===== src/rtl/alarm_bank.sv =====
// Bank of NUM_ALM independent BCD-time alarm channels with ring, snooze and ack.
// Each channel holds a setpoint, a four-state FSM, a ring counter and a snooze counter.
module alarm_bank #(
    parameter int unsigned NUM_ALM    = 4,
    parameter int unsigned RING_SEC   = 30,
    parameter int unsigned SNOOZE_SEC = 60
) (
    input  logic               clk,
    input  logic               rst_n,
    input  logic               tick_1hz,
    input  logic [23:0]        time_bcd,
    input  logic               wr_en,
    input  logic [2:0]         wr_sel,
    input  logic [23:0]        wr_bcd,
    input  logic               wr_arm,
    input  logic               ack,
    input  logic               snooze,
    input  logic [2:0]         rd_sel,
    output logic [23:0]        rd_bcd,
    output logic [NUM_ALM-1:0] armed,
    output logic [NUM_ALM-1:0] ring,
    output logic               any_ring,
    output logic               wr_err
);

    typedef enum logic [1:0] {
        S_IDLE,
        S_ARMED,
        S_RING,
        S_SNOOZE
    } state_t;

    state_t      r_state [NUM_ALM];
    logic [23:0] r_set   [NUM_ALM];
    logic [7:0]  r_rcnt  [NUM_ALM];
    logic [9:0]  r_scnt  [NUM_ALM];
    logic        r_wr_err;

    logic               w_dig_ok;
    logic               w_hour_ok;
    logic               w_min_ok;
    logic               w_sec_ok;
    logic               w_sel_ok;
    logic               w_valid;
    logic [NUM_ALM-1:0] w_wr_hit;

    always_comb begin
        w_dig_ok = 1'b1;
        for (int unsigned k = 0; k < 6; k++) begin
            if (wr_bcd[4*k +: 4] > 4'd9) w_dig_ok = 1'b0;
        end
        w_hour_ok = (wr_bcd[23:20] < 4'd2) ||
                    ((wr_bcd[23:20] == 4'd2) && (wr_bcd[19:16] <= 4'd3));
        w_min_ok  = (wr_bcd[15:12] <= 4'd5);
        w_sec_ok  = (wr_bcd[7:4] <= 4'd5);
        w_sel_ok  = ({29'd0, wr_sel} < NUM_ALM);
        w_valid   = w_dig_ok && w_hour_ok && w_min_ok && w_sec_ok && w_sel_ok;
        w_wr_hit  = '0;
        for (int unsigned i = 0; i < NUM_ALM; i++) begin
            w_wr_hit[i] = wr_en && w_valid && ({29'd0, wr_sel} == i);
        end
    end

    // Per-channel priority: valid write, then ack, then snooze, then tick activity.
    always_ff @(posedge clk or negedge rst_n) begin
        if (!rst_n) begin
            r_wr_err <= 1'b0;
            for (int unsigned i = 0; i < NUM_ALM; i++) begin
                r_state[i] <= S_IDLE;
                r_set[i]   <= '0;
                r_rcnt[i]  <= '0;
                r_scnt[i]  <= '0;
            end
        end else begin
            r_wr_err <= wr_en && !w_valid;
            for (int unsigned i = 0; i < NUM_ALM; i++) begin
                if (w_wr_hit[i]) begin
                    r_set[i]   <= wr_bcd;
                    r_rcnt[i]  <= '0;
                    r_scnt[i]  <= '0;
                    r_state[i] <= wr_arm ? S_ARMED : S_IDLE;
                end else begin
                    case (r_state[i])
                        S_ARMED: begin
                            if (tick_1hz && (time_bcd == r_set[i])) begin
                                r_state[i] <= S_RING;
                                r_rcnt[i]  <= 8'(RING_SEC);
                            end
                        end
                        S_RING: begin
                            if (ack) begin
                                r_state[i] <= S_ARMED;
                                r_rcnt[i]  <= '0;
                            end else if (snooze) begin
                                r_state[i] <= S_SNOOZE;
                                r_rcnt[i]  <= '0;
                                r_scnt[i]  <= 10'(SNOOZE_SEC);
                            end else if (tick_1hz) begin
                                if (r_rcnt[i] == 8'd1) r_state[i] <= S_ARMED;
                                r_rcnt[i] <= r_rcnt[i] - 8'd1;
                            end
                        end
                        S_SNOOZE: begin
                            if (ack) begin
                                r_state[i] <= S_ARMED;
                                r_scnt[i]  <= '0;
                            end else if (tick_1hz) begin
                                if (r_scnt[i] == 10'd1) begin
                                    r_state[i] <= S_RING;
                                    r_rcnt[i]  <= 8'(RING_SEC);
                                end
                                r_scnt[i] <= r_scnt[i] - 10'd1;
                            end
                        end
                        default: ;
                    endcase
                end
            end
        end
    end

    always_comb begin
        ring   = '0;
        armed  = '0;
        rd_bcd = '0;
        for (int unsigned i = 0; i < NUM_ALM; i++) begin
            ring[i]  = (r_state[i] == S_RING);
            armed[i] = (r_state[i] != S_IDLE);
            if ({29'd0, rd_sel} == i) rd_bcd = r_set[i];
        end
        any_ring = |ring;
        wr_err   = r_wr_err;
    end

endmodule


===== config.mk =====
export PLATFORM = asap7
export DESIGN_NAME = alarm_bank
export DESIGN_NICKNAME = d
export VERILOG_FILES = /design/src/rtl/alarm_bank.sv
export SDC_FILE = /design/constraint.sdc
export NUM_CORES = 1
export LEC_CHECK = 0
export BUFFER_PORTS_ARGS = -buffer_cell BUFx2_ASAP7_75t_R
export CORE_MARGIN = 1
export CORE_UTILIZATION = 50
export CORNER = WC
export CTS_BUF_LIST = BUFx4_ASAP7_75t_R BUFx8_ASAP7_75t_R
export CTS_CLUSTER_SIZE = 28
export DETAILED_ROUTE_END_ITERATION = 6
export PLACE_DENSITY = 0.7
export SLEW_MARGIN = 40
export SYNTH_ARGS = -nofsm -noshare
export SYNTH_HDL_FRONTEND = slang
export SYNTH_SLANG_ARGS = --single-unit

===== constraint.sdc =====
# times in ps, capacitances in fF
create_clock -name clk -period 1170 [get_ports clk]
set_clock_uncertainty 20 [all_clocks]
set_input_delay 234 -clock clk [delete_from_list [all_inputs] [get_ports clk]]
set_output_delay 234 -clock clk [all_outputs]
set_load 1 [all_outputs]

# After elaboration in Yosys (flattened, before gate mapping)
# Index checks and enable logic that the tools add are counted.
[totals]
reg_bits = 177
latch_bits = 0
mem_bits_rw = 0
romBits = 0
output_inout_bits = 34
word_cells = 256
memories = 0
[classes]
add_sub_neg = 8
mul = 0
n_div = 0
n_lt_le_gt_ge = 11
n_eq_ne = 71
shift = 0
n_mux = 105
bitwise = 0
n_reduce_logical = 44
[ops]
columns = ["operator", "count"]
rows = [
  ["two-way mux 8 bit", 32],
  ["two-way mux 10 bit", 14],
  ["equality test 24 bit", 4],
  ["two-way mux 24 bit", 4],
  ["case mux 8 bit (3 select lines)", 4],
  ["case mux 10 bit (2 select lines)", 4],
  ["two-way mux 2 bit", 36],
  ["!= test 3 bit (second input constant)", 16],
  ["AND reduction 6 bit", 8],
  ["equality test 10 x 1 -> 1 bit (second input constant)", 4],
  ["subtractor 10 x 1 -> 10 bit (second input constant)", 4],
  ["equality test 8 x 1 -> 1 bit (second input constant)", 4],
  ["!= test 4 bit (second input constant)", 8],
  ["subtractor 8 x 1 -> 8 bit (second input constant)", 4],
  ["greater-than comparator 4 bit (second input constant)", 6],
  ["!= test 3 x 2 -> 1 bit (second input constant)", 8],
  ["case mux 2 bit (3 select lines)", 4],
  ["!= test 5 x 3 -> 1 bit (second input constant)", 4],
  ["!= test 5 x 4 -> 1 bit (second input constant)", 4],
  ["equality test 2 bit (second input constant)", 8],
  ["AND reduction 4 bit", 4],
  ["nonzero test 4 bit", 4],
  ["logical AND 1 bit", 15],
  ["equality test 3 x 2 -> 1 bit (second input constant)", 4],
  ["other kinds (14)", 32],
]

# Logic depth before layout (Yosys ltp)
# Gate-level depths: netlist of run 1.
[depth]
ltp_word = 15
depth_mapped = 10

# Worst setup path before layout of run 1
# No wires, ideal clock.
[synth_path]
path_kind = "input port to output port"
start = "input rd_sel[0]"
end = "output rd_bcd[10]"
arrival_ps = 448.4
slack_ps = 467.6
path_stages = 6
n_path_buf = 2
cell_sequence = "INVx1 > OR3x1 > BUFx2 > BUFx2 > OAI22x1 > AO221x1"
[synth_via]
elab_chain_cells = 5
word_cells_on_any_way = 8
cone_classes = "eq/ne: 3; mux: 4; reduce/logical: 1"
[synth_rtl]
columns = ["element", "line", "source"]
rows = [
  ["start, declared", "18", "input logic [2:0] rd_sel,"],
  ["zero test 3 bit", "129", "if ({29'd0, rd_sel} == i) rd_bcd = r_set[i];"],
  ["two-way mux 24 bit (3 in a row)", "129", ""],
  ["two-way mux 24 bit (*)", "129", ""],
  ["end, declared", "19", "output logic [23:0] rd_bcd,"],
]
# Mark *: on every way between the ends. The rest lies on a longest branch, timed or not.

# Final worst setup path of run 1
[layout_path]
start = "input rd_sel[0]"
end = "output rd_bcd[3]"
# Same word-level chain as after synthesis.

==> results.py, run 1 <==
metrics = {
    "power": {
        "vdd_drop_max_uv": 966,
        "p_switching_uw": 181,
        "combPwrFrac_pct": 41.2,
        "seqPwrFrac_pct": 37.2,
        "p_clk_share_pct": 21.5,
        "p_per_area_nw_per_um2": 2470,
        "leakage_nw": 1950,
        "intPower_uw": 291,
        "switching_share_pct": 38.2,
    },
    "worst_hold_path": {
        "hold_class": "flop to flop",
        "hp-start": "r_scnt[23]$_DFFE_PN0P_",
    },
    "critical_path": {
        "crit_path_max_incr_delay_ps": 82,
        "slowest_stage": "BUFx3",
        "critical_path.top_delay_family": "buffers and inverters",
        "critPathLaunch": "rd_sel[0]",
        "worst_ep_required_time_ps": 916,
        "crit_end": "rd_bcd[3]",
        "r2r_start": "r_state[1]$_DFFE_PN0P_",
        "startpoint_type": "input port",
        "crit_path_end_kind": "primary output",
        "ff2ff_setup_slack_ps": 499,
        "path_max_fanout": 22,
        "path_cells": "BUFx2 -> INVx1 -> OR3x1 -> BUFx3 -> INVx1 -> AO221x1 -> BUFx2",
        "r2r_cells": 8,
        "critical_path_arrival_ps": 575,
        "critical_path_buf_inv_count": 5,
        "worstSetupPathDepth": 7,
        "worst-setup-path-type": "input port to primary output",
        "r2r-end": "r_rcnt[6]$_DFFE_PN0P_",
    },
    "clock_network": {
        "cts_htree_levels": 4,
        "cts_root_buf": "BUFx4",
        "ctsResizeCount": 0,
        "cts_buffers": 17,
        "clock_latency_ps": 124,
        "holdBufCountCts": 0,
        "path_clk_slew_ps": 28,
        "cts_tree": "done",
        "cts.sinks": 177,
        "cts_setup_buffers": 0,
        "clockBufferDepth": 2,
    },
    "grt": {
        "grt_pass1_wl_um": 6300,
        "grt_pass1_vias": 11200,
        "gr-total-overflow": 0,
        "grt_start_max_net_pins": 72,
        "track_usage_pct": 12.2,
    },
    "sta": {
        "finalHoldViolations": 0,
        "fin_ws_ps": 341,
        "final-setup-viol-count": 0,
        "final_max_slew_viol_count": 0,
        "final.setup.tns_ps": 0,
        "worst_pin_slew_ps": 182,
        "fin_crit_ps": 829,
        "rsz0062_at_grt": "no",
        "slew_headroom_pct": 43.1,
        "max_freq_ghz": 1.21,
        "period_share_pct": 70.9,
    },
    "logic_synthesis": {
        "synth_area_per_cell_um2": 0.139,
        "synth_top_cell_by_area": "DFFASRHQNx1",
        "synth_top_area_share_pct": 39.5,
        "synthArstFlopShare_pct": 100,
        "synth-seq-area-share_pct": 39.5,
        "ys_seq_elements": 177,
        "synth_flop_cell": "DFFASRHQNx1",
        "synth_area_leaders": "DFFASRHQNx1 39%, AO21x1 7.8%, NOR2x1 5.3%, XNOR2x2 3.9%, AND2x2 3.9%",
        "synth_cell_types": 41,
        "synthCells": 1221,
        "yosys_warnings": 1,
        "synth_area_um2": 170,
    },
    "floorplan": {
        "die_y_um": 20.4,
        "start_util_pct": 50.3,
        "num_io_pins": 95,
        "die_w_um": 20.4,
        "num_rows": 68,
        "core_area_um2": 338,
        "die_area_um2": 418,
    },
    "routing": {
        "drt_wl_total_um": 4190,
        "wl_m3_um": 2150,
        "drc": 0,
        "vias_per_cell": 8.04,
        "m4WireLength_um": 500,
        "dr_total_vias": 13000,
        "drt_iter0_drc": 325,
        "wl_per_cell_um": 2.59,
        "drt_pass1_iterations": 4,
        "ant_nets": 0,
        "m2_length_um": 1450,
    },
    "layout": {
        "nets": 1531,
        "final_cell_mix": "177 x DFFASRHQNx1, 177 x TIEHIx1, 152 x AO21x1, 113 x INVx1, 104 x NOR2x1",
        "seqCellArea_um2": 67.1,
        "stdcell_area_um2": 192,
        "area_growth_pct": 12.7,
        "post-route-util_pct": 56.7,
        "n_antenna_cell": 0,
        "fill_cells": 1778,
        "multiInputGateArea_um2": 92.2,
        "drive_gt1_share_pct": 26.6,
    },
    "placement": {
        "port_buffers": 94,
        "placed_cell_area_um2": 186,
        "pre_cts_slack_ps": 331,
        "gp_congestion": 0.635,
        "dp_hpwl_um": 3130,
    },
    "status": {
        "status": "finished, final reports clean",
    },
    "job": {
        "drv_cap": 0,
    },
}
## state kept, by name (all words and copies together), names as in the netlist
register / count
r_rcnt: 32
r_scnt: 40
r_set: 96
r_state: 8
wr_err: 1
## per-layer routing
layer,GRT usage [%],part of all wire [%],up-vias
M1,-,-,4631
M2,27.8,34,7341
M3,25.4,51,934
M4,3.88,12,109
M5,2.53,2.4,0
M6,0,0,0
M7,0,0,-
## synth_stat cells, types with 6 or more instances
cell type	count
BUFx3	9
OR3x1	28
AND3x1	54
OR4x1	26
AO221x1	25
AOI21x1	28
OR2x2	16
AOI211x1	6
DFFASRHQNx1	177
NAND2x1	39
AND2x2	75
AO21x1	152
AO22x1	11
OAI21x1	34
AND5x1	15
AOI22x1	6
XOR2x2	31
INVx1	113
XNOR2x2	41
BUFx2	59
OA211x2	12
OAI22x1	38
NOR3x1	6
NOR2x1	104
AND4x1	34
OA22x2	10
OA21x2	37
OR5x1	8
## power groups by stage
stage | Sequential (mW) | Clock [mW] | Combinational [mW]
3_5_place_dp | 0.179 | 0 | 0.193
3_3_place_gp | 0.178 | 0 | 0.191
5_1_grt | 0.178 | 0.107 | 0.205
2_1_floorplan | 0.169 | 0 | 0.177
4_1_cts | 0.176 | 0.103 | 0.194
6_report | 0.176 | 0.102 | 0.195
## metrics by stage
step	power [mW]	hold slack (ps)	std cells
finish	0.474	68.5	1619
global route	0.490	71.4	1619
CTS	0.472	68.3	1612
detailed placement	0.372	68.5	1580
global placement	0.369	67.1	1566
floorplan	0.347	62.8	1397
## area by class of cell
| class | instances | share of cell area [%] |
|---|---|---|
| inverter | 113 | 2.58 |
| multi-input combinational | 857 | 48.1 |
| clock buffer | 21 | 1.80 |
| clock inverter | 11 | 0.616 |
| sequential | 177 | 35.0 |
| tie | 177 | 4.04 |
| timing repair buffer | 127 | 5.81 |
| tap | 136 | 2.07 |
## how the worst min path moves through the flow
stage                                  end  slack [ps]  cells past startpoint
finish              r_scnt[23]$_DFFE_PN0P_          68                      1
global route        r_scnt[23]$_DFFE_PN0P_          71                      1
CTS                 r_rcnt[18]$_DFFE_PN0P_          68                      1
detailed placement  r_rcnt[18]$_DFFE_PN0P_          68                      1
global placement    r_rcnt[18]$_DFFE_PN0P_          67                      1
floorplan           r_rcnt[18]$_DFFE_PN0P_          63                      1
## worst register-to-register path, stage delays in order (launching register included)
cell and delay [ps]:
DFFASRHQNx1 142, INVx1 44, NAND2x1 53, INVx1 63
AOI21x1 26, AND5x1 82, OA31x2 94, AND4x1 73
AO22x1 42
## logic make-up (layout without fill, tap and decap cells)
logic type / after synthesis / after routing / share of synthesized area (%)
and+or+nand+nor: 408 / 408 / 22.2
AOI/OAI and AO/OA: 376 / 376 / 25.1
buffers and inverters: 186 / 272 / 6.33
DFF: 177 / 177 / 39.5
xor gates and xnor gates: 73 / 73 / 6.89
other: 1 / 177 / 0.0257
Note: power is estimated with default switching activity, not from simulation.
==> run 2: changes to the inputs <==
--- a/config.mk
+++ b/config.mk
@@ -5,6 +5,7 @@
 export SDC_FILE = /design/constraint.sdc
 export NUM_CORES = 1
 export LEC_CHECK = 0
+export ABC_AREA = 1
 export BUFFER_PORTS_ARGS = -buffer_cell BUFx2_ASAP7_75t_R
 export CORE_MARGIN = 1
 export CORE_UTILIZATION = 50
==> constraint.sdc (replaced) <==
# times in ps, capacitances in fF
create_clock -name clk -period 870 [get_ports clk]
set_clock_uncertainty 20 [all_clocks]
set_input_delay 174 -clock clk [delete_from_list [all_inputs] [get_ports clk]]
set_output_delay 174 -clock clk [all_outputs]
set_load 1 [all_outputs]
==> run 2 against run 1 <==
  * Hold slack got worse by 30 ps
  * Synthesized cell count increased by 32%
  * Die area increased by 17%
  * Worst setup slack got worse by 160 ps
  * Sequential share of layout area decreased by 4.9 points
  * Combinational power increased by 120%
  * Final area increased by 16%
  * Clock power increased by 34%
  * Global-route usage decreased by 0.35 points
  * Wire length increased by 12%
  * Critical endpoint is now rd_bcd[7]
  * Largest cell class unchanged
==> results.py, run 2 <==
metrics = {
    "critical_path": {
        "slowest_stage": "BUFx2",
        "path_cells": "BUFx2 -> INVx1 -> AND3x1 -> BUFx2 -> AO22x1 -> AO221x1 -> BUFx2",
        "path_max_fanout": 24,
        "crit_path_max_incr_delay_ps": 87,
        "cpMostUsedCell": "BUFx2",
        "crit_path_end_kind": "primary output",
        "r2r-end": "r_rcnt[31]$_DFFE_PN0P_",
        "worst-setup-path-type": "input port to primary output",
        "ff2ff_setup_slack_ps": 280,
        "worst_ep_required_time_ps": 676,
        "startpoint_type": "input port",
        "r2r_cells": 11,
        "r2r_start": "r_set[77]$_DFFE_PN0P_",
        "critical_path_arrival_ps": 493,
    },
    "layout": {
        "largest_register_ffs": 96,
        "area_growth_pct": 10.7,
        "drive_gt1_share_pct": 18.5,
        "largest_register": "r_set",
        "n_antenna_cell": 0,
        "fill_cells": 2187,
        "final_cell_mix": "245 x INVx1, 228 x NOR2x1, 187 x NAND2x1, 177 x DFFASRHQNx1, 177 x TIEHIx1",
        "layout_commonest_cell": "INVx1",
        "largestRegisters": "r_set: 96 flops, r_scnt: 40 flops, r_rcnt: 32 flops",
        "nets": 1918,
    },
    "clock_network": {
        "ctsResizeCount": 0,
        "clock_latency_ps": 130,
        "cts_tree": "done",
        "cts_setup_buffers": 0,
        "clockBufferDepth": 2,
        "cts_htree_levels": 4,
        "holdBufCountCts": 0,
        "path_clk_slew_ps": 29,
        "cts.sinks": 177,
        "cts_buffers": 17,
        "cts_root_buf": "BUFx4",
    },
    "routing": {
        "m2_length_um": 1690,
        "wl_m3_um": 2360,
        "ant_nets": 0,
        "drt_pass1_iterations": 4,
        "drc": 0,
        "wl_per_cell_um": 2.32,
        "m4WireLength_um": 517,
        "dr_total_vias": 14700,
        "vias_per_cell": 7.29,
        "drt_iter0_drc": 337,
        "drt_wl_total_um": 4670,
    },
    "sta": {
        "fin_crit_ps": 687,
        "finalHoldViolations": 0,
        "final_max_slew_viol_count": 0,
        "worst_pin_slew_ps": 181,
        "period_share_pct": 79.0,
        "final-setup-viol-count": 0,
        "max_freq_ghz": 1.46,
        "final.setup.tns_ps": 0,
        "slew_headroom_pct": 43.5,
        "rsz0062_at_grt": "no",
    },
    "logic_synthesis": {
        "synth_area_per_cell_um2": 0.125,
        "yosysMostFrequentCell": "INVx1",
        "yosys_warnings": 1,
        "synth-seq-area-share_pct": 33.3,
        "ys_top_cells_by_count": "245 x INVx1, 228 x NOR2x1, 187 x NAND2x1",
        "synth_area_leaders": "DFFASRHQNx1 33%, NOR2x1 9.9%, OAI21x1 8.2%, NAND2x1 8.1%, AO21x1 6.7%",
        "synthArstFlopShare_pct": 100,
        "synth_top_cell_by_area": "DFFASRHQNx1",
        "ys_seq_elements": 177,
        "synth_top_area_share_pct": 33.3,
        "synth_flop_cell": "DFFASRHQNx1",
        "synthCells": 1609,
        "synth_area_um2": 201,
        "synth_cell_types": 38,
    },
    "grt": {
        "grt_pass1_wl_um": 7140,
        "grt_pass1_vias": 13000,
        "track_usage_pct": 11.9,
        "gr-total-overflow": 0,
        "grt_start_max_net_pins": 83,
    },
    "power": {
        "combPwrFrac_pct": 52.8,
        "vdd_drop_max_uv": 1660,
        "switching_share_pct": 44.0,
        "p_per_area_nw_per_um2": 3670,
        "leakage_nw": 2160,
        "power.total_uw": 818,
        "p_clk_share_pct": 16.7,
        "seqPwrFrac_pct": 30.4,
        "intPower_uw": 456,
        "p_switching_uw": 359,
    },
    "placement": {
        "gp_congestion": 0.598,
        "dp_hpwl_um": 3520,
        "port_buffers": 94,
    },
    "job": {
        "drv_cap": 0,
    },
    "status": {
        "status": "finished, final reports clean",
    },
    "floorplan": {
        "die_area_um2": 487,
        "start_util_pct": 50.3,
        "die_y_um": 22.1,
        "core_area_um2": 400,
        "die_w_um": 22.1,
        "num_rows": 74,
        "num_io_pins": 95,
    },
    "worst_hold_path": {
        "hold_class": "input port to async pin",
    },
}
-- run 2: changes by cell type in the layout (fill, tap and decap cells not counted), moves of 22 or more --
cell / previous run / this run
INVx1: 113 / 245
AND3x1: 54 / 32
AND2x2: 75 / 44
AOI22x1: 6 / 29
NOR2x1: 104 / 228
XOR2x2: 31 / 64
OAI22x1: 38 / 8
OR4x1: 26 / 4
XNOR2x2: 41 / 9
OAI21x1: 34 / 141
NAND2x1: 39 / 187
NAND3x1: 1 / 30
-- run 2: per-layer routing --
layer / track usage (%) / vias up / share of wire (%)
M6: 0 / 0 / 0
M2: 27.5 / 8250 / 36
M7: 0 / - / 0
M1: - / 5507 / -
M5: 2.59 / 0 / 2.3
M3: 24.2 / 873 / 51
M4: 3.67 / 86 / 11
-- run 2: cells by family after synthesis --
| family | after synthesis | share of synthesized area, % |
|---|---|---|
| XOR/XNOR | 73 | 5.81 |
| other | 1 | 0.0217 |
| buffers and inverters | 323 | 8.65 |
| AND/OR/NAND/NOR | 598 | 28.2 |
| AO/OA/AOI/OAI | 437 | 24.0 |
| flip-flops | 177 | 33.3 |
-- run 2: worst max path at each step --
stage	endpoint	slack [ps]	from
6_report	rd_bcd[7]	183	rd_sel[2]
5_1_grt	any_ring	173	r_state[4]$_DFFE_PN0P_
4_1_cts	any_ring	195	r_state[4]$_DFFE_PN0P_
3_5_place_dp	r_scnt[1]$_DFFE_PN0P_	111	wr_bcd[6]
3_3_place_gp	r_scnt[3]$_DFFE_PN0P_	123	wr_bcd[6]
2_1_floorplan	r_rcnt[25]$_DFFE_PN0P_	270	time_bcd[17]
-- run 2: area by class of cell --
class / instances / area [um^2] / area share, %
clock buffer: 18 / 3.08 / 1.38
timing repair buffer: 124 / 11.1 / 5.00
tap: 148 / 4.32 / 1.94
inverter: 252 / 11.2 / 5.04
multi-input combinational: 1108 / 117 / 52.4
clock inverter: 14 / 1.52 / 0.680
tie: 177 / 7.74 / 3.47
sequential: 177 / 67.1 / 30.1
-- run 2: critical path, delay by kind of cell --
| family | cells | cell delay (ps) |
|---|---|---|
| buf+inv | 4 | 170 |
| simple gates | 1 | 41 |
| compound gates | 2 | 104 |
-- run 2: stage by stage --
| step | hold slack [ps] | utilization, % | setup WS (ps) | instance area [um^2] | std cells |
|---|---|---|---|---|---|
| final | 38.2 | 55.7 | 183 | 223 | 2018 |
| after global placement | 73.4 | 53.9 | 123 | 216 | 1975 |
| after CTS | 36.8 | 55.1 | 195 | 220 | 2009 |
| after floorplan | 69.3 | - | 270 | 209 | 1785 |
| after global routing | 21.5 | 55.7 | 173 | 223 | 2018 |
| after detailed placement | 75.3 | 53.9 | 111 | 216 | 1977 |
-- run 2: power by group through the flow --
| stage | registers [mW] | clock network, mW | logic, mW |
|---|---|---|---|
| 2_1_floorplan | 0.243 | 0 | 0.392 |
| 3_3_place_gp | 0.253 | 0 | 0.424 |
| 3_5_place_dp | 0.252 | 0 | 0.430 |
| 4_1_cts | 0.249 | 0.139 | 0.431 |
| 5_1_grt | 0.252 | 0.146 | 0.454 |
| 6_report | 0.249 | 0.137 | 0.432 |
==> run 3: changes to the inputs <==
==> constraint.sdc (replaced) <==
# times in ps, capacitances in fF
create_clock -name clk -period 660 [get_ports clk]
set_clock_uncertainty 20 [all_clocks]
set_input_delay 132 -clock clk [delete_from_list [all_inputs] [get_ports clk]]
set_output_delay 132 -clock clk [all_outputs]
set_load 1 [all_outputs]
==> run 3 against run 2 <==
  * Sequential share of layout area is essentially flat
  * Hold slack lost 20 ps
  * Combinational power grew 33%
  * Critical path depth shrank 3
  * Die area is the same
  * Final area is essentially flat
  * Clock power grew 33%
  * Flip-flop and latch count is the same
  * Total power grew 33%
  * Via count is essentially flat
  * Largest power group unchanged
==> results.py, run 3 (synthesized netlist as in run 2, its figures left out) <==
metrics = {
    "routing": {
        "drt_wl_total_um": 4720,
        "wl_per_cell_um": 2.32,
        "drt_pass1_iterations": 5,
        "wl_m3_um": 2380,
        "dr_total_vias": 14700,
        "drt_iter0_drc": 378,
        "m2_length_um": 1710,
        "vias_per_cell": 7.22,
        "drc": 0,
        "ant_nets": 0,
        "m4WireLength_um": 541,
    },
    "clock_network": {
        "cts_root_buf": "BUFx4",
        "clockBufferDepth": 2,
        "cts_buffers": 17,
        "cts.sinks": 177,
        "path_clk_slew_ps": 30,
        "cts_setup_buffers": 0,
        "clock_latency_ps": 129,
        "cts_htree_levels": 4,
        "cts_tree": "done",
    },
    "layout": {
        "largest_register": "r_set",
        "drive_gt1_share_pct": 19.3,
        "largest_register_ffs": 96,
        "largestRegisters": "r_set: 96 flops, r_scnt: 40 flops, r_rcnt: 32 flops",
        "area_growth_pct": 10.7,
        "final_cell_mix": "244 x INVx1, 228 x NOR2x1, 187 x NAND2x1, 177 x DFFASRHQNx1, 177 x TIEHIx1",
        "post-route-util_pct": 55.7,
        "n_antenna_cell": 0,
        "layout_commonest_cell": "INVx1",
        "nets": 1935,
    },
    "floorplan": {
        "die_area_um2": 487,
        "num_io_pins": 95,
        "start_util_pct": 50.3,
        "die_w_um": 22.1,
        "num_rows": 74,
        "die_y_um": 22.1,
        "core_area_um2": 400,
    },
    "grt": {
        "gr-total-overflow": 0,
        "grt_pass1_wl_um": 7210,
        "grt_start_max_net_pins": 66,
        "track_usage_pct": 11.9,
        "grt_pass1_vias": 13200,
    },
    "status": {
        "status": "finished, final reports clean",
    },
    "sta": {
        "finalHoldViolations": 0,
        "fin_crit_ps": 623,
        "rsz0062_at_grt": "no",
        "final-setup-viol-count": 0,
        "fin_ws_ps": 36.7,
        "period_share_pct": 94.4,
        "slew_headroom_pct": 42.6,
        "worst_pin_slew_ps": 184,
        "final_max_slew_viol_count": 0,
        "final.setup.tns_ps": 0,
        "max_freq_ghz": 1.60,
    },
    "power": {
        "p_switching_uw": 474,
        "p_clk_share_pct": 16.8,
        "vdd_drop_max_uv": 2170,
        "combPwrFrac_pct": 53.0,
        "leakage_nw": 2160,
        "p_per_area_nw_per_um2": 4880,
        "intPower_uw": 611,
        "switching_share_pct": 43.6,
        "seqPwrFrac_pct": 30.2,
    },
    "critical_path": {
        "slowest_stage": "DFFASRHQNx1",
        "worst_ep_required_time_ps": 508,
        "critical_path.top_delay_family": "flip-flops",
        "critical_path_arrival_ps": 471,
        "path_max_fanout": 7,
        "r2r_cells": 12,
        "startpoint_type": "flop",
        "crit_path_end_kind": "primary output",
        "critical_path_buf_inv_count": 2,
        "path_cells": "INVx1 -> NOR2x1 -> OR4x1 -> BUFx2",
        "worst-setup-path-type": "flop to primary output",
        "crit_path_max_incr_delay_ps": 130,
        "worstSetupPathDepth": 4,
    },
    "worst_hold_path": {
        "hold_class": "input port to flop",
        "hold_depth": 2,
    },
    "placement": {
        "port_buffers": 94,
        "gp_congestion": 0.591,
        "pre_cts_slack_ps": 19.0,
        "dp_hpwl_um": 3580,
    },
    "job": {
        "drv_cap": 0,
    },
}
[run 3: cell types whose count changed in the layout (fill, tap and decap cells not counted), sizes merged]
cell / delta
CKINVDC: -1
INV: -1
BUF: +19
[run 3: routing by layer]
| metal | GRT usage, % | up-vias | part of all wire [%] |
|---|---|---|---|
| M6 | 0 | 0 | 0 |
| M5 | 2.68 | 0 | 1.8 |
| M3 | 24.5 | 920 | 50 |
| M7 | 0 | - | 0 |
| M4 | 3.03 | 76 | 11 |
| M1 | - | 5541 | - |
| M2 | 28.0 | 8165 | 36 |
[run 3: area by class of cell]
cell class / count / area [um^2]
Clock buffer: 20 / 3.43
Clock inverter: 12 / 1.01
Fill cell: 2196 / 177
Inverter: 252 / 11.2
Multi-Input combinational cell: 1108 / 117
Sequential cell: 177 / 67.1
Tap cell: 148 / 4.32
Tie cell: 177 / 7.74
Timing Repair Buffer: 141 / 11.3
[run 3: final timing paths]
kind | from | end | slack, ps
worst min register to register | r_scnt[10]$_DFFE_PN0P_ | r_scnt[10]$_DFFE_PN0P_ | 73
worst max-delay path | r_state[6]$_DFFE_PN0P_ | any_ring | 37
min in group asynchronous | rst_n | wr_err$_DFF_PN0_ | 33
worst max register to register | r_set[80]$_DFFE_PN0P_ | r_rcnt[26]$_DFFE_PN0P_ | 114
worst min-delay path | wr_bcd[12] | r_set[84]$_DFFE_PN0P_ | 18
max in group asynchronous | rst_n | r_scnt[9]$_DFFE_PN0P_ | 356
[run 3: what timing repair did]
action                     4_1_cts  5_1_grt
setup endpoints to repair        0        1
gates resized for setup          0        1
hold buffers                     1        1
hold endpoints to repair        33        1
[run 3: stage by stage]
stage / total power [mW] / instances / area, um^2 / hold slack, ps
finish: 1.09 / 2035 / 223 / 18.0
global route: 1.13 / 2035 / 223 / 3.64
CTS: 1.09 / 2032 / 223 / 9.88
detailed placement: 0.908 / 1999 / 218 / 73.3
global placement: 0.901 / 1999 / 218 / 72.4
floorplan: 0.836 / 1785 / 209 / 69.3
[run 3: power by group through the flow]
stage | Combinational (mW) | Sequential, mW | Clock (mW)
6_report | 0.576 | 0.329 | 0.182
5_1_grt | 0.606 | 0.332 | 0.192
4_1_cts | 0.577 | 0.328 | 0.184
3_5_place_dp | 0.575 | 0.333 | 0
3_3_place_gp | 0.568 | 0.333 | 0
2_1_floorplan | 0.517 | 0.320 | 0
[run 3: worst reg2reg max path: stages (launching register included)]
cell and delay, ps:
DFFASRHQNx1 134, INVx1 40, AOI22x1 24, NAND2x1 30, NOR2x1 23, NAND2x1 23
NOR2x1 19, AOI21x1 29, OAI21x1 44, NAND2x1 28, BUFx3 54, NAND2x1 26
OAI21x1 15
